--- src/rtl/i2c_pkg.sv ---
// Shared definitions for the I2C configuration sequencer: master register map,
// STATUS/CONFIG bit positions, error codes and sequencer states.
package i2c_pkg;

    localparam logic [7:0] REG_ADDR       = 8'h00;
    localparam logic [7:0] REG_CLK_DIV    = 8'h01;
    localparam logic [7:0] REG_CONFIG     = 8'h02;
    localparam logic [7:0] REG_STATUS     = 8'h03;
    localparam logic [7:0] REG_DATA_CACHE = 8'h10;

    localparam int STATUS_BUSY_BIT = 0;
    localparam int STATUS_NACK_BIT = 1;

    // CONFIG layout: enables in the low nibble, read direction flag, byte count in [15:8]
    localparam int CFG_START_EN_BIT  = 0;
    localparam int CFG_STOP_EN_BIT   = 1;
    localparam int CFG_INIT_BIT      = 2;
    localparam int CFG_READ_BIT      = 3;
    localparam int CFG_NUM_BYTES_LSB = 8;
    localparam int CFG_NUM_BYTES_W   = 8;

    typedef enum logic [1:0] {
        ERR_NONE    = 2'b00,
        ERR_NACK    = 2'b01,
        ERR_TIMEOUT = 2'b10
    } err_code_t;

    typedef enum logic [3:0] {
        IDLE,
        CLKDIV,
        FETCH,
        WR_ADDR,
        WR_D0,
        WR_D1,
        WR_CFG,
        GAP,
        POLL,
        CHECK,
        NEXT,
        FAIL
    } seq_state_t;

    function automatic logic [31:0] cfg_word(input logic [7:0] num_bytes, input logic read);
        logic [31:0] w;
        w                   = '0;
        w[CFG_START_EN_BIT] = 1'b1;
        w[CFG_STOP_EN_BIT]  = 1'b1;
        w[CFG_INIT_BIT]     = 1'b1;
        w[CFG_READ_BIT]     = read;
        w[CFG_NUM_BYTES_LSB +: CFG_NUM_BYTES_W] = num_bytes;
        return w;
    endfunction

endpackage

--- src/rtl/lb_xact.sv ---
// Single-outstanding local-bus access engine: turns a one-cycle request into one
// strobe, holds address/data until the matching valid, then pulses ack.
module lb_xact #(
    parameter int ADDR_W = 8,
    parameter int DATA_W = 32
) (
    input  logic              clk,
    input  logic              rst_n,
    input  logic              req,
    input  logic              wr,
    input  logic [ADDR_W-1:0] addr,
    input  logic [DATA_W-1:0] wdata,
    output logic              ack,
    output logic [DATA_W-1:0] rdata,
    output logic              lb_wr_en,
    output logic              lb_rd_en,
    output logic [ADDR_W-1:0] lb_addr,
    output logic [DATA_W-1:0] lb_wr_data,
    input  logic              lb_wr_valid,
    input  logic              lb_rd_valid,
    input  logic [DATA_W-1:0] lb_rd_data
);

    logic pending;
    logic pending_wr;
    logic resp;

    assign resp = pending_wr ? lb_wr_valid : lb_rd_valid;

    // Requests arriving while an access is outstanding are dropped; the sequencer never does that.
    always_ff @(posedge clk or negedge rst_n) begin
        if (!rst_n) begin
            pending    <= 1'b0;
            pending_wr <= 1'b0;
            ack        <= 1'b0;
            rdata      <= '0;
            lb_wr_en   <= 1'b0;
            lb_rd_en   <= 1'b0;
            lb_addr    <= '0;
            lb_wr_data <= '0;
        end else begin
            lb_wr_en <= 1'b0;
            lb_rd_en <= 1'b0;
            ack      <= 1'b0;
            if (!pending) begin
                if (req) begin
                    pending    <= 1'b1;
                    pending_wr <= wr;
                    lb_addr    <= addr;
                    lb_wr_en   <= wr;
                    lb_rd_en   <= !wr;
                    if (wr) begin
                        lb_wr_data <= wdata;
                    end
                end
            end else if (resp) begin
                pending <= 1'b0;
                ack     <= 1'b1;
                if (!pending_wr) begin
                    rdata <= lb_rd_data;
                end
            end
        end
    end

endmodule

--- src/rtl/i2c_cfg_seq.sv ---
// Walks a configuration ROM and programs each entry into an I2C master over the
// local bus: device address, two data bytes, CONFIG kick, then STATUS polling.
module i2c_cfg_seq
    import i2c_pkg::*;
#(
    parameter int          LB_DATA_W   = 32,
    parameter int          LB_ADDR_W   = 8,
    parameter int          TBL_DEPTH   = 16,
    parameter int          TBL_IDX_W   = 4,
    parameter logic [7:0]  CLK_DIV_VAL = 8'd50,
    parameter int          POLL_GAP    = 8,
    parameter logic [15:0] POLL_MAX    = 16'hFFFF,
    parameter int          MAX_RETRY   = 2
) (
    input  logic                 clk,
    input  logic                 rst_n,
    input  logic                 start,
    output logic                 busy,
    output logic                 done,
    output logic                 err,
    output logic [TBL_IDX_W-1:0] err_idx,
    output logic [1:0]           err_code,
    output logic [TBL_IDX_W-1:0] tbl_addr,
    input  logic [23:0]          tbl_data,
    output logic                 lb_wr_en,
    output logic                 lb_rd_en,
    output logic [LB_ADDR_W-1:0] lb_addr,
    output logic [LB_DATA_W-1:0] lb_wr_data,
    input  logic                 lb_wr_valid,
    input  logic                 lb_rd_valid,
    input  logic [LB_DATA_W-1:0] lb_rd_data
);

    seq_state_t           state;
    logic [TBL_IDX_W-1:0] idx;
    logic [7:0]           retry;
    logic [7:0]           gap_cnt;
    logic [15:0]          poll_cnt;
    logic [1:0]           fetch_cnt;
    logic [6:0]           ent_dev;
    logic [7:0]           ent_b0;
    logic [7:0]           ent_b1;
    logic                 nack_seen;
    err_code_t            fail_code;

    logic                 req;
    logic                 req_wr;
    logic [LB_ADDR_W-1:0] req_addr;
    logic [LB_DATA_W-1:0] req_data;
    logic                 in_flight;
    logic                 ack;
    logic [LB_DATA_W-1:0] rdata;
    logic                 xfer_done;

    logic                 op_valid;
    logic                 op_wr;
    logic [7:0]           op_addr;
    logic [31:0]          op_data;

    logic                 unused_bits;
    assign unused_bits = ^{rdata, tbl_data[16]};

    assign xfer_done = in_flight && ack;

    // Which bus access (if any) the current state owns.
    always_comb begin
        op_valid = 1'b1;
        op_wr    = 1'b1;
        op_addr  = REG_ADDR;
        op_data  = '0;
        case (state)
            CLKDIV: begin
                op_addr = REG_CLK_DIV;
                op_data = 32'(CLK_DIV_VAL);
            end
            WR_ADDR: op_data = {24'h0, ent_dev, 1'b0};
            WR_D0: begin
                op_addr = REG_DATA_CACHE;
                op_data = {24'h0, ent_b0};
            end
            WR_D1: begin
                op_addr = REG_DATA_CACHE + 8'd1;
                op_data = {24'h0, ent_b1};
            end
            WR_CFG: begin
                op_addr = REG_CONFIG;
                op_data = cfg_word(8'd2, 1'b0);
            end
            POLL: begin
                op_wr   = 1'b0;
                op_addr = REG_STATUS;
            end
            default: op_valid = 1'b0;
        endcase
    end

    always_ff @(posedge clk or negedge rst_n) begin
        if (!rst_n) begin
            state     <= IDLE;
            idx       <= '0;
            retry     <= '0;
            gap_cnt   <= '0;
            poll_cnt  <= '0;
            fetch_cnt <= '0;
            ent_dev   <= '0;
            ent_b0    <= '0;
            ent_b1    <= '0;
            nack_seen <= 1'b0;
            fail_code <= ERR_NONE;
            req       <= 1'b0;
            req_wr    <= 1'b0;
            req_addr  <= '0;
            req_data  <= '0;
            in_flight <= 1'b0;
            busy      <= 1'b0;
            done      <= 1'b0;
            err       <= 1'b0;
            err_idx   <= '0;
            err_code  <= '0;
            tbl_addr  <= '0;
        end else begin
            req  <= 1'b0;
            done <= 1'b0;

            // Each bus state issues exactly one request on entry and then waits for its ack.
            if (op_valid && !in_flight) begin
                req       <= 1'b1;
                req_wr    <= op_wr;
                req_addr  <= LB_ADDR_W'(op_addr);
                req_data  <= LB_DATA_W'(op_data);
                in_flight <= 1'b1;
            end else if (xfer_done) begin
                in_flight <= 1'b0;
            end

            case (state)
                IDLE: begin
                    if (start) begin
                        err      <= 1'b0;
                        err_idx  <= '0;
                        err_code <= '0;
                        idx      <= '0;
                        retry    <= '0;
                        poll_cnt <= '0;
                        busy     <= 1'b1;
                        state    <= CLKDIV;
                    end
                end
                CLKDIV: begin
                    if (xfer_done) begin
                        fetch_cnt <= '0;
                        state     <= FETCH;
                    end
                end
                FETCH: begin
                    // Address is registered, ROM adds one more cycle before data is usable.
                    if (fetch_cnt == 2'd0) begin
                        tbl_addr  <= idx;
                        fetch_cnt <= 2'd1;
                    end else if (fetch_cnt == 2'd1) begin
                        fetch_cnt <= 2'd2;
                    end else begin
                        ent_dev <= tbl_data[23:17];
                        ent_b0  <= tbl_data[15:8];
                        ent_b1  <= tbl_data[7:0];
                        state   <= WR_ADDR;
                    end
                end
                WR_ADDR: if (xfer_done) state <= WR_D0;
                WR_D0:   if (xfer_done) state <= WR_D1;
                WR_D1:   if (xfer_done) state <= WR_CFG;
                WR_CFG: begin
                    if (xfer_done) begin
                        gap_cnt <= '0;
                        state   <= GAP;
                    end
                end
                GAP: begin
                    if (gap_cnt == 8'(POLL_GAP - 1)) begin
                        state <= POLL;
                    end else begin
                        gap_cnt <= gap_cnt + 8'd1;
                    end
                end
                POLL: begin
                    if (xfer_done) begin
                        poll_cnt <= poll_cnt + 16'd1;
                        if (rdata[STATUS_BUSY_BIT]) begin
                            if (poll_cnt + 16'd1 == POLL_MAX) begin
                                fail_code <= ERR_TIMEOUT;
                                state     <= FAIL;
                            end else begin
                                gap_cnt <= '0;
                                state   <= GAP;
                            end
                        end else begin
                            nack_seen <= rdata[STATUS_NACK_BIT];
                            state     <= CHECK;
                        end
                    end
                end
                CHECK: begin
                    if (!nack_seen) begin
                        state <= NEXT;
                    end else if (retry < 8'(MAX_RETRY)) begin
                        retry <= retry + 8'd1;
                        state <= WR_ADDR;
                    end else begin
                        fail_code <= ERR_NACK;
                        state     <= FAIL;
                    end
                end
                NEXT: begin
                    if (idx == TBL_IDX_W'(TBL_DEPTH - 1)) begin
                        done  <= 1'b1;
                        busy  <= 1'b0;
                        state <= IDLE;
                    end else begin
                        idx       <= idx + 1'b1;
                        retry     <= '0;
                        poll_cnt  <= '0;
                        fetch_cnt <= '0;
                        state     <= FETCH;
                    end
                end
                FAIL: begin
                    err      <= 1'b1;
                    err_idx  <= idx;
                    err_code <= fail_code;
                    busy     <= 1'b0;
                    state    <= IDLE;
                end
                default: begin
                    busy  <= 1'b0;
                    state <= IDLE;
                end
            endcase
        end
    end

    lb_xact #(
        .ADDR_W(LB_ADDR_W),
        .DATA_W(LB_DATA_W)
    ) u_xact (
        .clk        (clk),
        .rst_n      (rst_n),
        .req        (req),
        .wr         (req_wr),
        .addr       (req_addr),
        .wdata      (req_data),
        .ack        (ack),
        .rdata      (rdata),
        .lb_wr_en   (lb_wr_en),
        .lb_rd_en   (lb_rd_en),
        .lb_addr    (lb_addr),
        .lb_wr_data (lb_wr_data),
        .lb_wr_valid(lb_wr_valid),
        .lb_rd_valid(lb_rd_valid),
        .lb_rd_data (lb_rd_data)
    );

endmodule

--- config.mk ---
export PLATFORM = asap7
export DESIGN_NAME = i2c_cfg_seq
export DESIGN_NICKNAME = d
export VERILOG_FILES = /design/src/rtl/i2c_pkg.sv /design/src/rtl/lb_xact.sv /design/src/rtl/i2c_cfg_seq.sv
export SDC_FILE = /design/constraint.sdc
export NUM_CORES = 1
export LEC_CHECK = 0
export ABC_CLOCK_PERIOD_IN_PS = 370
export BUFFER_PORTS_ARGS = -buffer_cell BUFx2_ASAP7_75t_R
export CORE_UTILIZATION = 40
export CORNER = TC
export CTS_BUF_LIST = BUFx4_ASAP7_75t_R BUFx8_ASAP7_75t_R
export CTS_CLUSTER_DIAMETER = 50
export DETAILED_ROUTE_END_ITERATION = 8
export PLACE_DENSITY_LB_ADDON = 0.1
export SLEW_MARGIN = 20
export SYNTH_ARGS = -nofsm -noshare
export SYNTH_HDL_FRONTEND = slang
export SYNTH_SLANG_ARGS = --single-unit
--- constraint.sdc ---
# times in ps, capacitances in fF
create_clock -name clk -period 370 [get_ports clk]
set_input_delay 74 -clock clk [delete_from_list [all_inputs] [get_ports clk]]
set_output_delay 74 -clock clk [all_outputs]
set_load 0.5 [all_outputs]
--- asap7_excerpts/config.mk ---
# Excerpt of asap7/config.mk
# The design's config.mk overrides what is set with ?=.
export DONT_USE_CELLS          = *x1p*_ASAP7* *xp*_ASAP7*
export DONT_USE_CELLS          += SDF* ICG*
export PLACE_DENSITY ?= 0.60
export MIN_ROUTING_LAYER       ?= M2
export MIN_CLK_ROUTING_LAYER   ?= M4
export MAX_ROUTING_LAYER       ?= M7
--- asap7_excerpts/tech.lef ---
# Excerpt of asap7/lef/asap7_tech_1x_201209.lef
LAYER M1
  TYPE ROUTING ;
  DIRECTION VERTICAL ;
  PITCH 0.036 ;
  WIDTH 0.018 ;
END M1
LAYER M2
  TYPE ROUTING ;
  DIRECTION HORIZONTAL ;
  WIDTH 0.018 ;
  PITCH 0.045 0.036 ;
END M2
LAYER M3
  TYPE ROUTING ;
  DIRECTION VERTICAL ;
  PITCH 0.036 ;
  WIDTH 0.018 ;
END M3
LAYER M4
  TYPE ROUTING ;
  DIRECTION HORIZONTAL ;
  PITCH 0.048 ;
  WIDTH 0.024 ;
END M4
LAYER M5
  TYPE ROUTING ;
  DIRECTION VERTICAL ;
  PITCH 0.048 ;
  WIDTH 0.024 ;
END M5
LAYER M6
  TYPE ROUTING ;
  DIRECTION HORIZONTAL ;
  PITCH 0.064 ;
  WIDTH 0.032 ;
END M6
LAYER M7
  TYPE ROUTING ;
  DIRECTION VERTICAL ;
  PITCH 0.064 ;
  WIDTH 0.032 ;
  TYPE ROUTING ;
  DIRECTION VERTICAL ;
END M7
# Excerpt of asap7/lef/asap7sc7p5t_28_R_1x_220121a.lef
SITE asap7sc7p5t
  CLASS CORE ;
  SIZE 0.054 BY 0.270 ;
END asap7sc7p5t
--- asap7_excerpts/setRC.tcl ---
# Excerpt of asap7/setRC.tcl
# kohm/um and fF/um, for estimates until the routed wires are extracted.
set_layer_rc -layer M2 -resistance 4.62311E-02 -capacitance 1.84542E-01
set_layer_rc -layer M3 -resistance 3.63251E-02 -capacitance 1.53955E-01
set_layer_rc -layer M4 -resistance 2.03083E-02 -capacitance 1.89434E-01
set_layer_rc -layer M5 -resistance 1.93005E-02 -capacitance 1.71593E-01
set_layer_rc -layer M6 -resistance 1.18619E-02 -capacitance 1.76146E-01
set_layer_rc -layer M7 -resistance 1.25311E-02 -capacitance 1.47030E-01
set_wire_rc -signal -resistance 3.23151E-02 -capacitance 1.73323E-01
set_wire_rc -clock -resistance 5.13971E-02 -capacitance 1.44549E-01
--- asap7_excerpts/cells.lib ---
/* Excerpt of the cell library that the flow read, with its values unchanged. Cells: for some kinds
   of gate, the type with the most total area after synthesis of the first run. Some cells of the
   worst setup path after synthesis of the first run are included. Delay tables are given for some
   arcs of that path, cut to the rows and columns near its slews and loads. Further tables are
   examples, with their first few index points only. Units and nominal conditions, the same in each
   file, are given once. Everything else is left out. */
/* asap7/lib/NLDM/asap7sc7p5t_AO_RVT_TT_nldm_211120.lib.gz */
library (asap7sc7p5t_AO_RVT_TT_nldm_211120) {
  delay_model : table_lookup;
  capacitive_load_unit (1,ff);
  leakage_power_unit : "1pW";
  time_unit : "1ps";
  voltage_unit : "1V";
  input_threshold_pct_fall : 50;
  input_threshold_pct_rise : 50;
  nom_temperature : 25;
  nom_voltage : 0.7;
  output_threshold_pct_fall : 50;
  output_threshold_pct_rise : 50;
  slew_lower_threshold_pct_fall : 10;
  slew_lower_threshold_pct_rise : 10;
  slew_upper_threshold_pct_fall : 90;
  slew_upper_threshold_pct_rise : 90;
  operating_conditions (PVT_0P7V_25C) {
    process : 1;
    temperature : 25;
    voltage : 0.7;
  }
  power_lut_template (power_template_7x7_x1) {
    variable_1 : input_transition_time;
    variable_2 : total_output_net_capacitance;
  }
  cell (AO21x1_ASAP7_75t_R) {
    area : 0.08748;
    leakage_power () {
      value : 121.333;
    }
    pin (Y) {
      direction : output;
      function : "(A1 * A2) + (B)";
      internal_power () {
        related_pin : "B";
        when : "(!A1 * !A2)";
        rise_power (power_template_7x7_x1) {
          index_1 ("5, 10");
          index_2 ("0.72, 1.44");
          values ( \
            "0.101072, 0.105126", \
            "0.096912, 0.100737" \
          );
        }
      }
    }
    pin (A1) {
      direction : input;
      capacitance : 0.556025;
    }
    pin (A2) {
      direction : input;
      capacitance : 0.57002;
    }
    pin (B) {
      direction : input;
      capacitance : 0.570737;
    }
  }
}
/* asap7/lib/NLDM/asap7sc7p5t_INVBUF_RVT_TT_nldm_220122.lib.gz */
library (asap7sc7p5t_INVBUF_RVT_TT_nldm_211120) {
  lu_table_template (delay_template_7x7_x1) {
    variable_1 : input_net_transition;
    variable_2 : total_output_net_capacitance;
  }
  cell (BUFx2_ASAP7_75t_R) {
    area : 0.0729;
    leakage_power () {
      value : 136.426;
    }
    pin (Y) {
      direction : output;
      function : "A";
    }
    pin (A) {
      direction : input;
      capacitance : 0.534279;
    }
  }
  cell (BUFx3_ASAP7_75t_R) {
    area : 0.08748;
    pin (Y) {
      direction : output;
      function : "A";
      timing () {
        related_pin : "A";
        timing_sense : positive_unate;
        timing_type : combinational;
        cell_fall (delay_template_7x7_x1) {
          index_1 ("10, 20");
          index_2 ("1.44, 2.88, 5.76");
          values ( \
            "18.3329, 20.5664, 24.3236", \
            "22.0225, 24.2364, 27.9728" \
          );
        }
      }
    }
    pin (A) {
      direction : input;
      capacitance : 0.62959;
    }
  }
}
/* asap7/lib/NLDM/asap7sc7p5t_OA_RVT_TT_nldm_211120.lib.gz */
library (asap7sc7p5t_OA_RVT_TT_nldm_211120) {
  lu_table_template (delay_template_7x7_x1) {
    variable_1 : input_net_transition;
    variable_2 : total_output_net_capacitance;
  }
  cell (OA21x2_ASAP7_75t_R) {
    area : 0.10206;
    leakage_power () {
      value : 177.822;
    }
    pin (Y) {
      direction : output;
      function : "(A1 * B) + (A2 * B)";
    }
    pin (A1) {
      direction : input;
      capacitance : 0.554684;
    }
    pin (A2) {
      direction : input;
      capacitance : 0.584891;
    }
    pin (B) {
      direction : input;
      capacitance : 0.572654;
    }
  }
  cell (OAI21x1_ASAP7_75t_R) {
    area : 0.11664;
    pin (Y) {
      direction : output;
      function : "(!A1 * !A2) + (!B)";
      timing () {
        related_pin : "A2";
        timing_sense : negative_unate;
        timing_type : combinational;
        cell_rise (delay_template_7x7_x1) {
          index_1 ("20, 40, 80");
          index_2 ("2.88, 5.76, 11.52");
          values ( \
            "22.8561, 34.0502, 56.3046", \
            "27.9083, 39.3948, 61.8334", \
            "35.5232, 49.1045, 72.5953" \
          );
        }
      }
    }
    pin (A1) {
      direction : input;
      capacitance : 1.1124;
    }
    pin (A2) {
      direction : input;
      capacitance : 0.952497;
    }
    pin (B) {
      direction : input;
      capacitance : 1.25069;
    }
  }
}
/* asap7/lib/NLDM/asap7sc7p5t_SEQ_RVT_TT_nldm_220123.lib */
library (asap7sc7p5t_SEQ_RVT_TT_nldm_220123) {
  lu_table_template (delay_template_7x7) {
    variable_1 : input_net_transition;
    variable_2 : total_output_net_capacitance;
  }
  power_lut_template (passive_power_template_7x1) {
    variable_1 : input_transition_time;
  }
  cell (DFFASRHQNx1_ASAP7_75t_R) {
    area : 0.37908;
    leakage_power () {
      value : 288.555;
    }
    pin (QN) {
      direction : output;
      function : "IQN";
      timing () {
        related_pin : "CLK";
        timing_sense : non_unate;
        timing_type : rising_edge;
        cell_fall (delay_template_7x7) {
          index_1 ("5, 10");
          index_2 ("2.88, 5.76");
          values ( \
            "67.2161, 80.6453", \
            "68.9454, 82.3745" \
          );
        }
      }
    }
    pin (CLK) {
      direction : input;
      capacitance : 0.462899;
      internal_power () {
        when : "(!D * !RESETN * !SETN * !QN)";
        rise_power (passive_power_template_7x1) {
          index_1 ("5, 10");
          values ( \
            "0.267014, 0.264108" \
          );
        }
      }
    }
    pin (D) {
      direction : input;
      capacitance : 0.561679;
    }
    pin (RESETN) {
      direction : input;
      capacitance : 0.73979;
    }
    pin (SETN) {
      direction : input;
      capacitance : 1.07945;
    }
    ff (IQN,IQNN) {
      clear : "!SETN";
      clocked_on : "CLK";
      next_state : "!D";
      preset : "!RESETN";
    }
  }
}
/* asap7/lib/NLDM/asap7sc7p5t_SIMPLE_RVT_TT_nldm_211120.lib.gz */
library (asap7sc7p5t_SIMPLE_RVT_TT_nldm_211120) {
  lu_table_template (delay_template_7x7_x1) {
    variable_1 : input_net_transition;
    variable_2 : total_output_net_capacitance;
  }
  cell (OR4x1_ASAP7_75t_R) {
    area : 0.10206;
    pin (Y) {
      direction : output;
      function : "(A) + (B) + (C) + (D)";
      timing () {
        related_pin : "D";
        timing_sense : positive_unate;
        timing_type : combinational;
        cell_fall (delay_template_7x7_x1) {
          index_1 ("10, 20");
          index_2 ("1.44, 2.88");
          values ( \
            "41.7428, 48.3407", \
            "43.6281, 50.2253" \
          );
        }
      }
    }
    pin (A) {
      direction : input;
      capacitance : 0.596175;
    }
    pin (B) {
      direction : input;
      capacitance : 0.551855;
    }
    pin (C) {
      direction : input;
      capacitance : 0.547777;
    }
    pin (D) {
      direction : input;
      capacitance : 0.567232;
    }
  }
}
# --- Yosys cells after proc, flatten, opt, wreduce, memory -nomap -nowiden ---
# Index checks and enable logic that the tools add are counted.
word_totals:
  ff_bits: 171
  latch_bits: 0
  ram_bits: 0
  romBits: 0
  in_bits: 61
  elab_cells: 179
  n_memories: 0
classes:
  addsub: 4
  n_mul: 0
  n_div: 0
  magnitude_cmp: 1
  eq_ne: 35
  n_shift: 0
  mux: 72
  bitwise: 6
  n_reduce_logical: 31
ops:
  columns: ["op", "count"]
  rows:
  - ["2-to-1 mux 8 bit", 9]
  - ["2-to-1 mux 4 bit", 16]
  - ["case mux 10 bit (5 select lines)", 1]
  - ["2-to-1 mux 16 bit", 3]
  - ["case mux 16 bit (3 select lines)", 1]
  - ["case mux 8 bit (3 select lines)", 2]
  - ["case mux 4 bit (11 select lines)", 1]
  - ["inequality test 2 bit (second input constant)", 18]
  - ["case mux 5 bit (5 select lines)", 1]
  - ["2-to-1 mux 2 bit", 11]
  - ["equality test 4 bit (second input constant)", 5]
  - ["2-to-1 mux 1 bit", 20]
  - ["AND reduction 3 bit", 6]
  - ["adder 16 x 1 -> 16 bit (second input constant)", 1]
  - ["adder 8 x 1 -> 8 bit (second input constant)", 2]
  - ["equality test 16 bit (second input constant)", 1]
  - ["equality test 4 x 3 -> 1 bit (second input constant)", 4]
  - ["case mux 4 bit (2 select lines)", 2]
  - ["AND reduction 6 bit", 2]
  - ["nonzero test 3 bit", 4]
  - ["AND reduction 10 bit", 1]
  - ["OR reduction 9 bit", 1]
  - ["equality test 4 x 2 -> 1 bit (second input constant)", 2]
  - ["equality test 8 x 3 -> 1 bit (second input constant)", 1]
  - ["20 further kinds", 34]

# --- Longest topological paths before layout ---
# Gate-level depths: netlist of the first run.
logic_depth:
  depth_word: 6
  ltp_mapped: 9

# --- By module ---
# Synthesis of the first run repeated with hierarchy kept, for this count alone.
unflattened:
  cells_unflattened: 885
  area_unflattened_um2: 127.240
modules_own_cells:
  columns: ["module", "n_inst", "cells_per_inst", "area_per_inst_um2", "seq_area_each_um2"]
  rows:
  - ["i2c_cfg_seq", 1, 556, 78.499, 36.392]
  - ["lb_xact", 1, 329, 48.741, 29.189]

# --- Worst setup path before layout of the first run ---
# No wires, ideal clock.
synth_path:
  path_type: "register to register"
  from: "register poll_cnt[0]"
  to: "register gap_cnt[6]"
  setup_time_ps: 21.3
  t_arrival_ps: 328.4
  setup_slack_ps: 20.3
  stages_incl_launch_ff: 8
  period_less_slack_ps: 349.7
  cell_sequence: "DFFASRHQNx1 OR5x1 BUFx3 OR4x1 XNOR2x1 OR4x2 OAI21x1 AO32x2"
synth_via:
  elab_chain_cells: 4
synth_rtl:
  columns: ["item", "line_no", "source"]
  rows:
  - ["from (decl)", "i2c_cfg_seq.sv:38", "logic [15:0] poll_cnt;"]
  - ["from (signal assigned)", "i2c_cfg_seq.sv:187", "poll_cnt <= poll_cnt + 16'd1;"]
  - ["adder 16 x 1 -> 16 bit", "i2c_cfg_seq.sv:189", "if (poll_cnt + 16'd1 == POLL_MAX) begin"]
  - ["equality test 16 bit", "i2c_cfg_seq.sv:189", null]
  - ["inequality test 2 bit (no line)", null, null]
  - ["AND reduction 6 bit (no line)", null, null]
  - ["to (signal assigned)", "i2c_cfg_seq.sv:182", "gap_cnt <= gap_cnt + 8'd1;"]
  - ["to (decl)", "i2c_cfg_seq.sv:37", "logic [7:0] gap_cnt;"]
# No other way between the ends.
# A chain may end at the register's enable or synchronous reset.

# --- Final worst setup path of the first run ---
layout_path:
  from: "register poll_cnt[2]"
  to: "register gap_cnt[4]"
# Same word-level chain as after synthesis.

# --- The excerpt's cells in the synthesized netlist of the first run ---
synth_cells_by_type:
  columns: ["cell", "count", "area_um2"]
  rows:
  - ["DFFASRHQNx1", 115, 43.594]
  - ["AO21x1", 54, 4.724]
  - ["BUFx2", 60, 4.374]
  - ["OA21x2", 42, 4.287]
  - ["OAI21x1", 26, 3.033]
  - ["OR4x1", 13, 1.327]
  - ["BUFx3", 3, 0.262]
  - ["types not in the excerpt (28)", 321, 28.344]
  - ["total", 634, 89.944]

# --- Slew, load and delay along the worst setup path after synthesis of the first run ---
# No wires, ideal clock.
synth_path_start:
  path_type: "register to register"
  launch_clk_at_ps: 0.0
synth_arcs:
  columns: ["cell", "arc", "edge_in_out", "in_slew_ps", "output_load_fF", "cell_delay_ps"]
  rows:
  - ["DFFASRHQNx1", "CLK -> QN", "rise -> fall", 0.0, 3.82, 69.9]
  - ["OR5x1", "A -> Y", "fall -> fall", 44.2, 0.63, 45.4]
  - ["BUFx3", "A -> Y", "fall -> fall", 15.6, 4.67, 25.0]
  - ["OR4x1", "D -> Y", "fall -> fall", 15.2, 2.04, 45.4]
  - ["XNOR2x1", "B -> Y", "fall -> fall", 23.1, 1.10, 24.9]
  - ["OR4x2", "C -> Y", "fall -> fall", 16.4, 3.75, 54.1]
  - ["OAI21x1", "A2 -> Y", "fall -> rise", 25.7, 3.64, 27.3]
  - ["AO32x2", "B1 -> Y", "rise -> rise", 40.2, 0.56, 36.4]
synth_path_end:
  t_arrival_ps: 328.4
  required_ps: 348.7
  setup_slack_ps: 20.3

==> impl_metrics.sql, run 1 <==
INSERT INTO impl_metrics (metric_group, metric, value, unit) VALUES
('sta', 'finalCritPeriodShare', '98.0', '%'),
('cts', 'clockRootBuffer', 'BUFx4', ''),
('critical_path', 'worst_setup_path_start_kind', 'flip-flop', ''),
('cts', 'cts_max_level', '4', ''),
('sta', 'slew_hr', '50.4', '%'),
('sta', 'timing.final.setup_violations', '0', ''),
('final_layout', 'commonest_cells_after_routing_fill_and_taps_aside', '115 x DFFASRHQNx1, 115 x TIEHIx1, 77 x INVx1', ''),
('sta', 'timing.final.max_slew_violations', '0', ''),
('cts', 'max-clock-path-buffers', '2', ''),
('pwr', 'p_leak', '74.1', 'nW'),
('final_layout', 'fin_util', '48.3', '%'),
('min_path', 'hp-class', 'in -> reg', ''),
('logic_synthesis', 'synth.yosys.seq_area_share', '48.5', '%'),
('cts', 'register_clock_pin_slew_on_the_reported_worst_setup_and_hold_paths', '16', 'ps'),
('final_layout', 'syn2layout_area_growth', '19.3', '%'),
('final_layout', 'final_nets', '887', ''),
('global_route', 'grt_pass1_wl', '2.82', 'mm'),
('placement', 'dp_hpwl', '1.27', 'mm'),
('sta', 'worst_clock_skew', '4.78', 'ps'),
('logic_synthesis', 'fraction_of_post_synthesis_cell_area_in_the_top_cell_type_by_area', '48.5', '%'),
('routing', 'routedLengthm2', '754', 'µm'),
('floorplan', 'core.rowCount', '55', ''),
('floorplan', 'floorplan.core_area', '222', 'µm²'),
('final_layout', 'layout.cell_area.non_filler', '107', 'µm²'),
('final_layout', 'post_route_cells_drive_above_1_share', '27.1', '%'),
('logic_synthesis', 'post_synth_instance_area', '89.9', 'µm²'),
('critical_path', 'worst-path-max-fanout', '6', ''),
('logic_synthesis', 'asyncSetResetFlopFracSynth', '100', '%'),
('routing', 'detail_route.wl_per_cell', '1.88', 'µm'),
('placement', 'rd_place_congestion', '0.543', ''),
('critical_path', 'worstPathArrival', '420', 'ps'),
('routing', 'wl', '1.78', 'mm'),
('placement', 'placed_cell_area', '102', 'µm²'),
('cts', 'cts_tree', 'done', ''),
('logic_synthesis', 'syn_area_per_cell', '0.142', 'µm²'),
('routing', 'routed-wl-m3', '837', 'µm'),
('floorplan', 'die_y', '17.0', 'µm'),
('floorplan', 'fp.dieArea', '289', 'µm²'),
('routing', 'drt_drc_violations_left', '0', ''),
('routing', 'total_vias_in_the_final_route', '6226', ''),
('floorplan', 'top_level_ports', '116', ''),
('routing', 'drt_pass1_iterations', '3', ''),
('cts', 'clock-sinks', '115', ''),
('logic_synthesis', 'cell_accounting_for_the_most_synthesized_area', 'DFFASRHQNx1', ''),
('final_layout', 'antenna_cells_inserted', '0', ''),
('logic_synthesis', 'syn_inst', '634', ''),
('cts', 'clock_latency_on_the_worst_skew_pair', '78', 'ps'),
('pwr', 'irDropWorstVdd', '4410', 'µV'),
('logic_synthesis', 'synth_top_cells_by_area', 'DFFASRHQNx1 48%, AO21x1 5.3%, BUFx2 4.9%, OA21x2 4.8%, NAND2x1 4.5%', ''),
('logic_synthesis', 'netlist-cell-type-count', '35', ''),
('global_route', 'grtUsageTotal', '7.62', '%'),
('critical_path', 'crit_required', '428', 'ps'),
('sta', 'finalHoldViolations', '0', ''),
('cts', 'cts_bufs_inserted', '17', ''),
('floorplan', 'start_util', '40.5', '%'),
('critical_path', 'timing_worst_setup_path_type', 'reg -> reg', ''),
('floorplan', 'die_width', '17.0', 'µm'),
('global_route', 'globalRoute.totalOverflow', '0', ''),
('sta', 'finalCriticalPeriod', '363', 'ps'),
('logic_synthesis', 'synth_seq_cells', '115', ''),
('sta', 'unrepaired_setup_endpoints_after_global_routing', 'false', ''),
('pwr', 'powerDensity', '16600', 'nW/µm²'),
('routing', 'vias_per_cell', '6.56', ''),
('sta', 'hold-worst-slack', '16.7', 'ps'),
('global_route', 'largest_net_degree_at_the_start_of_global_routing', '113', ''),
('global_route', 'grt_pass1_vias', '5762', ''),
('sta', 'fmax', '2760', 'MHz'),
('placement', 'dp_slack', '-1.10', 'ps'),
('sta', 'timing_worst_slew_pin_value', '159', 'ps'),
('routing', 'ant_nets', '0', ''),
('run_status', 'status', 'completed', ''),
('critical_path', 'kind_of_capture_point_of_the_worst_setup_path', 'flip-flop', ''),
('run', 'total_of_max_cap_violations', '0', ''),
('placement', 'portBuffers', '56', ''),
('routing', 'drt-initial-drc-count', '97', ''),
('sta', 'post-route-worst-setup-slack', '7.31', 'ps'),
('logic_synthesis', 'synth_top_flop_cell', 'DFFASRHQNx1', ''),
('logic_synthesis', 'synth_warnings', '1', ''),
('pwr', 'finalPower', '1.78', 'mW'),
('routing', 'm4RoutedLength', '122', 'µm');
[where the power goes]
part           switching, mW  internal, mW
clock                  0.148         0.208
combinational          0.415         0.383
sequential             0.116         0.511
[metrics by stage]
stage          setup TNS (ps)  instances
2_1_floorplan               0        775
3_3_place_gp                0        908
3_5_place_dp            -1.10        908
4_1_cts                     0        942
5_1_grt                     0        949
6_report                    0        949
[cells in the mapped netlist (2+ instances only)]
library cell	number
BUFx2	60
NOR3x1	4
AND4x1	11
AND2x2	19
AND5x1	3
AO32x1	5
AOI21x1	10
OR3x1	21
OR2x2	6
OR4x1	13
OA31x2	4
BUFx3	3
NAND2x1	46
AND3x1	25
OA211x2	12
INVx1	77
OA21x2	42
AOI22x1	4
OAI21x1	26
AO33x2	4
NOR2x1	44
XNOR2x2	8
OAI22x1	2
OR5x1	7
DFFASRHQNx1	115
AO21x1	54
[metal layers]
layer / vias up / track usage, % / part of all wire, %
M1: 2356 / - / -
M2: 3503 / 18.4 / 42
M3: 301 / 14.2 / 47
M4: 66 / 2.56 / 6.8
M5: 0 / 2.52 / 3.8
M6: 0 / 0 / 0
M7: - / 0 / 0
[final timing paths]
path / startpoint / end / slack, ps / cells past startpoint
max: poll_cnt[2]$_DFFE_PN0P_ / gap_cnt[4]$_DFFE_PN0P_ / 7 / 6
min: tbl_data[13] / ent_b0[5]$_DFFE_PN0P_ / 17 / 2
max reg2reg: poll_cnt[2]$_DFFE_PN0P_ / gap_cnt[4]$_DFFE_PN0P_ / 7 / 6
min reg2reg: err$_DFFE_PN0P_ / err$_DFFE_PN0P_ / 57 / 1
max in group asynchronous: rst_n / gap_cnt[0]$_DFFE_PN0P_ / 236 / 4
min in group asynchronous: rst_n / tbl_addr[3]$_DFFE_PN0P_ / 17 / 3
[flip-flops by register name, summed over array words and instances (netlist names), 3 cells and up]
signal	cells
ent_b0	8
ent_b1	8
ent_dev	7
err_idx	4
gap_cnt	8
idx	4
poll_cnt	16
req_addr	3
req_data	9
retry	8
state	4
tbl_addr	4
u_xact.lb_addr	3
u_xact.lb_wr_data	9
[final cells by class]
type                            count  area [µm²]
Multi-Input combinational cell    377        38.3
Clock inverter                      8       0.612
Tie cell                          143        6.25
Fill cell                        1157         115
Timing Repair Buffer               95        8.12
Sequential cell                   115        43.6
Inverter                           77        3.37
Tap cell                          110        3.21
Clock buffer                       24        3.91
[what timing repair did]
action | 4_1_cts | 5_1_grt
setup buffers | 0 | 6
resized for setup | 0 | 1
setup endpoints to repair | 4 | 4
hold buffers | 2 | 0
hold endpoints to repair | 3 | 0
pin swaps | 1 | 4
[kinds of logic after synthesis]
group | synth area share (%)
and+or+nand+nor | 20.7
other | 0.0973
AOI/OAI and AO/OA | 20.0
buffers and inverters | 8.90
xor gates and xnor gates | 1.80
DFF | 48.5
[critical path: stages (launching register included)]
cell and delay, ps:
DFFASRHQNx1 70, OR5x2 68, OR4x1 49, XNOR2x1 27
OR4x2 56, OAI21x1 30, OA31x2 39
(Power assumes the default switching activity.)
==> run 2, diff against run 1 <==
--- a/config.mk
+++ b/config.mk
@@ -6,7 +6,8 @@
 export NUM_CORES = 1
 export LEC_CHECK = 0
 export ABC_CLOCK_PERIOD_IN_PS = 370
-export BUFFER_PORTS_ARGS = -buffer_cell BUFx2_ASAP7_75t_R
+export BUFFER_PORTS_ARGS = -buffer_cell BUFx4_ASAP7_75t_R
+export CORE_ASPECT_RATIO = 0.7
 export CORE_UTILIZATION = 40
 export CORNER = TC
 export CTS_BUF_LIST = BUFx4_ASAP7_75t_R BUFx8_ASAP7_75t_R
==> impl_metrics.sql, run 2 (synthesized netlist as in run 1, its figures left out) <==
INSERT INTO impl_metrics (metric_group, metric, value, unit) VALUES
('routing', 'drt-initial-drc-count', '121', ''),
('pwr', 'finalPower', '1.80', 'mW'),
('routing', 'ant_nets', '0', ''),
('cts', 'clock-sinks', '115', ''),
('floorplan', 'start_util', '40.5', '%'),
('pwr', 'powerDensity', '16800', 'nW/µm²'),
('run_status', 'status', 'completed', ''),
('sta', 'timing.final.max_slew_violations', '0', ''),
('final_layout', 'largest_registers_ranked_by_flip_flop_count', 'poll_cnt x16, req_data x9, u_xact.lb_wr_data x9', ''),
('routing', 'total_vias_in_the_final_route', '6293', ''),
('floorplan', 'floorplan.core_area', '222', 'µm²'),
('sta', 'timing_worst_slew_pin_value', '188', 'ps'),
('global_route', 'largest_net_degree_at_the_start_of_global_routing', '59', ''),
('critical_path', 'timing_worst_setup_path_type', 'reg -> reg', ''),
('final_layout', 'antenna_cells_inserted', '0', ''),
('cts', 'clock_latency_on_the_worst_skew_pair', '79', 'ps'),
('floorplan', 'die_width', '19.9', 'µm'),
('critical_path', 'ordered_cell_list_for_the_critical_path', 'BUFx3 > OR3x1 > OR5x1 > OR4x1 > OR4x2 > OAI21x1 > AO32x2', ''),
('final_layout', 'largest_reg_flops', '16', ''),
('final_layout', 'post_route_cells_drive_above_1_share', '26.3', '%'),
('sta', 'slew_hr', '41.1', '%'),
('cts', 'cts_max_level', '4', ''),
('critical_path', 'critical_path.slowest_cell', 'DFFASRHQNx1', ''),
('floorplan', 'fp.dieArea', '290', 'µm²'),
('critical_path', 'r2r_cells', '7', ''),
('pwr', 'p_leak', '75.2', 'nW'),
('placement', 'rd_place_congestion', '0.555', ''),
('final_layout', 'layout.cell_area.non_filler', '107', 'µm²'),
('cts', 'clockRootBuffer', 'BUFx4', ''),
('global_route', 'grt_pass1_wl', '2.92', 'mm'),
('pwr', 'irDropWorstVdd', '3850', 'µV'),
('final_layout', 'fin_util', '48.4', '%'),
('floorplan', 'top_level_ports', '116', ''),
('routing', 'detail_route.wl_per_cell', '1.98', 'µm'),
('global_route', 'grtUsageTotal', '7.98', '%'),
('sta', 'finalHoldViolations', '0', ''),
('placement', 'placed_cell_area', '103', 'µm²'),
('final_layout', 'commonest_cells_after_routing_fill_and_taps_aside', '115 x DFFASRHQNx1, 115 x TIEHIx1, 77 x INVx1', ''),
('critical_path', 'worst_setup_path_start_kind', 'flip-flop', ''),
('final_layout', 'syn2layout_area_growth', '19.3', '%'),
('cts', 'register_clock_pin_slew_on_the_reported_worst_setup_and_hold_paths', '15', 'ps'),
('sta', 'finalSetupTns', '0', 'ps'),
('routing', 'wl', '1.83', 'mm'),
('critical_path', 'kind_of_capture_point_of_the_worst_setup_path', 'flip-flop', ''),
('sta', 'finalCritPeriodShare', '97.8', '%'),
('global_route', 'grt_pass1_vias', '5793', ''),
('critical_path', 'max_stage_delay', '71', 'ps'),
('final_layout', 'final_nets', '880', ''),
('placement', 'portBuffers', '56', ''),
('critical_path', 'worst-path-max-fanout', '6', ''),
('run', 'total_of_max_cap_violations', '0', ''),
('cts', 'max-clock-path-buffers', '2', ''),
('sta', 'timing.final.setup_violations', '0', ''),
('routing', 'm4RoutedLength', '157', 'µm'),
('cts', 'cts-hold-fix-buffers', '0', ''),
('placement', 'dp_hpwl', '1.33', 'mm'),
('floorplan', 'die_y', '14.5', 'µm'),
('critical_path', 'r2r_end', 'gap_cnt[6]$_DFFE_PN0P_', ''),
('sta', 'fmax', '2760', 'MHz'),
('routing', 'vias_per_cell', '6.81', ''),
('critical_path', 'crit_reg_reg_startpoint', 'poll_cnt[2]$_DFFE_PN0P_', ''),
('final_layout', 'registers.top_by_ff_count', 'poll_cnt', ''),
('final_layout', 'n_fill_cell', '1179', ''),
('sta', 'unrepaired_setup_endpoints_after_global_routing', 'false', ''),
('floorplan', 'core.rowCount', '46', ''),
('critical_path', 'worstPathArrival', '421', 'ps'),
('routing', 'drt_pass1_iterations', '4', ''),
('min_path', 'hp-class', 'in -> async', ''),
('critical_path', 'reg2reg_slack', '8', 'ps'),
('cts', 'cts_bufs_inserted', '17', ''),
('routing', 'routedLengthm2', '819', 'µm'),
('cts', 'cts_tree', 'done', ''),
('global_route', 'globalRoute.totalOverflow', '0', ''),
('sta', 'worst_clock_skew', '4.92', 'ps'),
('routing', 'routed-wl-m3', '799', 'µm'),
('routing', 'drt_drc_violations_left', '0', ''),
('sta', 'finalCriticalPeriod', '362', 'ps'),
('critical_path', 'crit_required', '429', 'ps');
run 2: cell count changes in the layout (fill, tap and decap cells not counted), moves of 2 or more:
| cell | before | now |
|---|---|---|
| BUFx2 | 57 | 0 |
| BUFx4 | 4 | 58 |
| BUFx3 | 32 | 27 |
| INVx3 | 3 | 5 |
| INVx5 | 1 | 3 |
run 2: timing repair:
action	4_1_cts	5_1_grt
hold endpoints to repair	0	0
setup buffers	0	1
endpoints found under the setup margin	0	2
resized for setup	0	1
run 2: through the flow:
stage / setup WS, ps / std cells / hold slack, ps
after global placement: 16.3 / 891 / 56.7
after global routing: 0.729 / 924 / 13.5
after detailed placement: 14.3 / 891 / 57.5
after CTS: 10.5 / 923 / 19.2
after floorplan: 20.3 / 775 / 52.8
final: 8.05 / 924 / 12.5
run 2: per-layer routing:
| layer | GRT usage, % | up-vias | part of all wire, % |
|---|---|---|---|
| M5 | 2.49 | 0 | 3.1 |
| M3 | 13.3 | 345 | 44 |
| M7 | 0 | - | 0 |
| M2 | 20.9 | 3544 | 45 |
| M1 | - | 2341 | - |
| M4 | 2.91 | 63 | 8.6 |
| M6 | 0 | 0 | 0 |
run 2: worst max-delay path, delay by kind of cell, from the launching register on:
family                 cells  cell delay (ps)
AOI/OAI and AO/OA          2               74
buffers and inverters      1               27
DFF                        1               71
and+or+nand+nor            4              169
run 2: where the power goes:
group          total (mW)  switching (mW)  internal [mW]  leakage (nW)
sequential          0.620           0.109          0.511          18.7
combinational       0.837           0.427          0.410          50.9
clock               0.346           0.159          0.187          5.66
run 2: worst max path at each step:
stage / startpoint / to
after CTS: poll_cnt[2]$_DFFE_PN0P_ / gap_cnt[6]$_DFFE_PN0P_
after global placement: poll_cnt[4]$_DFFE_PN0P_ / gap_cnt[6]$_DFFE_PN0P_
after floorplan: poll_cnt[0]$_DFFE_PN0P_ / gap_cnt[6]$_DFFE_PN0P_
final: poll_cnt[2]$_DFFE_PN0P_ / gap_cnt[6]$_DFFE_PN0P_
after detailed placement: poll_cnt[2]$_DFFE_PN0P_ / gap_cnt[6]$_DFFE_PN0P_
after global routing: state[1]$_DFFE_PN0P_ / ent_b0[5]$_DFFE_PN0P_
run 2: area by class of cell:
type	count	area, µm²	share of cell area (%)
tie cells	143	6.25	5.83
well taps	92	2.68	2.50
clock buffers	20	3.35	3.12
flip-flops and latches	115	43.6	40.6
multi-input cells	377	38.3	35.6
clock inverters	12	0.991	0.924
repair buffers	88	8.84	8.23
inverters	77	3.37	3.14
==> run 3, diff against run 2 <==
--- a/config.mk
+++ b/config.mk
@@ -17,4 +17,6 @@
 export SLEW_MARGIN = 20
 export SYNTH_ARGS = -nofsm -noshare
 export SYNTH_HDL_FRONTEND = slang
+export SYNTH_HIERARCHICAL = 1
+export SYNTH_MINIMUM_KEEP_SIZE = 0
 export SYNTH_SLANG_ARGS = --single-unit
==> impl_metrics.sql, run 3 <==
INSERT INTO impl_metrics (metric_group, metric, value, unit) VALUES
('final_layout', 'antenna_cells_inserted', '0', ''),
('sta', 'hold-worst-slack', '10.8', 'ps'),
('pwr', 'p_leak', '92.5', 'nW'),
('min_path', 'hp-class', 'in -> async', ''),
('critical_path', 'timing_worst_setup_path_type', 'reg -> reg', ''),
('cts', 'cts_bufs_inserted', '17', ''),
('pwr', 'irDropWorstVdd', '4390', 'µV'),
('routing', 'ant_nets', '0', ''),
('final_layout', 'n_fill_cell', '1499', ''),
('routing', 'detail_route.wl_per_cell', '1.91', 'µm'),
('final_layout', 'largest_reg_flops', '32', ''),
('logic_synthesis', 'syn_area_per_cell', '0.143', 'µm²'),
('routing', 'vias_per_cell', '6.63', ''),
('global_route', 'grtUsageTotal', '7.93', '%'),
('cts', 'register_clock_pin_slew_on_the_reported_worst_setup_and_hold_paths', '19', 'ps'),
('run', 'total_of_max_cap_violations', '0', ''),
('final_layout', 'final_nets', '1087', ''),
('global_route', 'largest_net_degree_at_the_start_of_global_routing', '67', ''),
('routing', 'drt_pass1_iterations', '4', ''),
('cts', 'clockRootBuffer', 'BUFx4', ''),
('placement', 'rd_place_congestion', '0.558', ''),
('critical_path', 'critPathLaunch', 'poll_cnt[3]$_DFFE_PN0P_', ''),
('critical_path', 'kind_of_capture_point_of_the_worst_setup_path', 'flip-flop', ''),
('floorplan', 'die_width', '21.7', 'µm'),
('cts', 'cts_tree', 'done', ''),
('global_route', 'grt_pass1_wl', '3.47', 'mm'),
('pwr', 'powerDensity', '16200', 'nW/µm²'),
('placement', 'dp_hpwl', '1.58', 'mm'),
('routing', 'total_vias_in_the_final_route', '7543', ''),
('cts', 'max-clock-path-buffers', '2', ''),
('sta', 'fmax', '2810', 'MHz'),
('global_route', 'globalRoute.totalOverflow', '0', ''),
('final_layout', 'syn2layout_area_growth', '21.3', '%'),
('sta', 'finalCritPeriodShare', '96.3', '%'),
('placement', 'portBuffers', '84', ''),
('critical_path', 'worstPathArrival', '416', 'ps'),
('floorplan', 'fp.dieArea', '342', 'µm²'),
('cts', 'clock_latency_on_the_worst_skew_pair', '80', 'ps'),
('sta', 'timing_worst_slew_pin_value', '171', 'ps'),
('sta', 'timing.final.max_slew_violations', '0', ''),
('floorplan', 'top_level_ports', '116', ''),
('global_route', 'grt_pass1_vias', '6667', ''),
('final_layout', 'registers.top_by_ff_count', 'u_xact/lb_wr_data', ''),
('run_status', 'status', 'completed', ''),
('cts', 'cts_max_level', '4', ''),
('floorplan', 'core.rowCount', '50', ''),
('sta', 'worst_clock_skew', '5.53', 'ps'),
('cts', 'post_cts.repair.setup_buffers', '0', ''),
('routing', 'drt_drc_violations_left', '0', ''),
('final_layout', 'post_route_cells_drive_above_1_share', '23.2', '%'),
('cts', 'clock-sinks', '143', ''),
('final_layout', 'commonest_cells_after_routing_fill_and_taps_aside', '143 x DFFASRHQNx1, 143 x TIEHIx1, 124 x INVx1', ''),
('logic_synthesis', 'synth_warnings', '33', ''),
('critical_path', 'worst_setup_path_start_kind', 'flip-flop', ''),
('routing', 'drt-initial-drc-count', '218', ''),
('critical_path', 'crit_required', '430', 'ps'),
('sta', 'finalCriticalPeriod', '356', 'ps'),
('floorplan', 'die_y', '15.8', 'µm'),
('critical_path', 'crit_reg_reg_startpoint', 'poll_cnt[3]$_DFFE_PN0P_', ''),
('sta', 'finalSetupTns', '0', 'ps'),
('logic_synthesis', 'post_synth_instance_area', '109', 'µm²'),
('final_layout', 'largest_registers_ranked_by_flip_flop_count', 'u_xact/lb_wr_data x32, poll_cnt x16, req_data x9', ''),
('sta', 'timing.final.setup_violations', '0', ''),
('sta', 'finalHoldViolations', '0', ''),
('logic_synthesis', 'syn_inst', '760', ''),
('sta', 'slew_hr', '46.4', '%'),
('critical_path', 'worst-path-max-fanout', '6', ''),
('floorplan', 'start_util', '40.9', '%'),
('floorplan', 'floorplan.core_area', '265', 'µm²'),
('routing', 'wl', '2.17', 'mm'),
('sta', 'unrepaired_setup_endpoints_after_global_routing', 'false', '');
==> run 3: routing by layer <==
metal	GRT usage (%)	wire [µm]	up-vias
M7	0	0	-
M6	0	0	0
M5	1.70	47	0
M4	2.62	179	57
M3	13.6	921	391
M2	21.3	1020	4212
M1	-	-	2883
==> run 3: critical path, cell delays in order, from the launching register on <==
cell and delay (ps):
DFFASRHQNx1 67, OR5x1 57, OR4x1 49, XNOR2x1 24
OR5x2 71, OAI21x1 31, AO221x1 33
==> run 3: metrics by stage <==
step                      area, µm²  power, mW  util (%)  cells  setup slack [ps]
final                           132       2.13      49.6   1137              13.7
after global routing            132       2.22      49.6   1137              4.69
after CTS                       132       2.15      49.6   1137              10.6
after detailed placement        127       1.77      47.9   1107              13.7
after global placement          127       1.76      47.9   1107              15.9
after floorplan                 116       1.52         -    928              19.1
==> run 3: power by group <==
| part | total (mW) | switching [mW] | internal (mW) |
|---|---|---|---|
| Clock | 0.380 | 0.166 | 0.214 |
| Sequential | 0.786 | 0.134 | 0.651 |
| Combinational | 0.969 | 0.471 | 0.499 |
==> run 3: layout make-up <==
type / instances / area, µm² / share of cell area [%]
well taps: 100 / 2.92 / 2.22
repair buffers: 122 / 12.2 / 9.26
clock buffers: 25 / 4.08 / 3.10
tie cells: 171 / 7.48 / 5.68
multi-input cells: 447 / 44.9 / 34.1
flip-flops and latches: 143 / 54.2 / 41.2
inverters: 124 / 5.42 / 4.12
clock inverters: 5 / 0.365 / 0.277
==> run 3: path summary, 6_finish.rpt <==
kind / depth (start not counted) / end / slack [ps]
max: 6 / gap_cnt[1]$_DFFE_PN0P_ / 14
min: 1 / poll_cnt[12]$_DFFE_PN0P_ / 11
max reg2reg: 6 / gap_cnt[1]$_DFFE_PN0P_ / 14
min reg2reg: 1 / err$_DFFE_PN0P_ / 57
max in group asynchronous: 2 / u_xact/lb_wr_data[15]$_DFFE_PN0P_ / 230
min in group clk: 2 / ent_dev[4]$_DFFE_PN0P_ / 22
==> run 3: timing repair <==
action / in CTS / in global routing
resized for setup: 0 / 1
hold buffers: 0 / 0
endpoints found under the setup margin: 0 / 2
hold endpoints to repair: 0 / 0
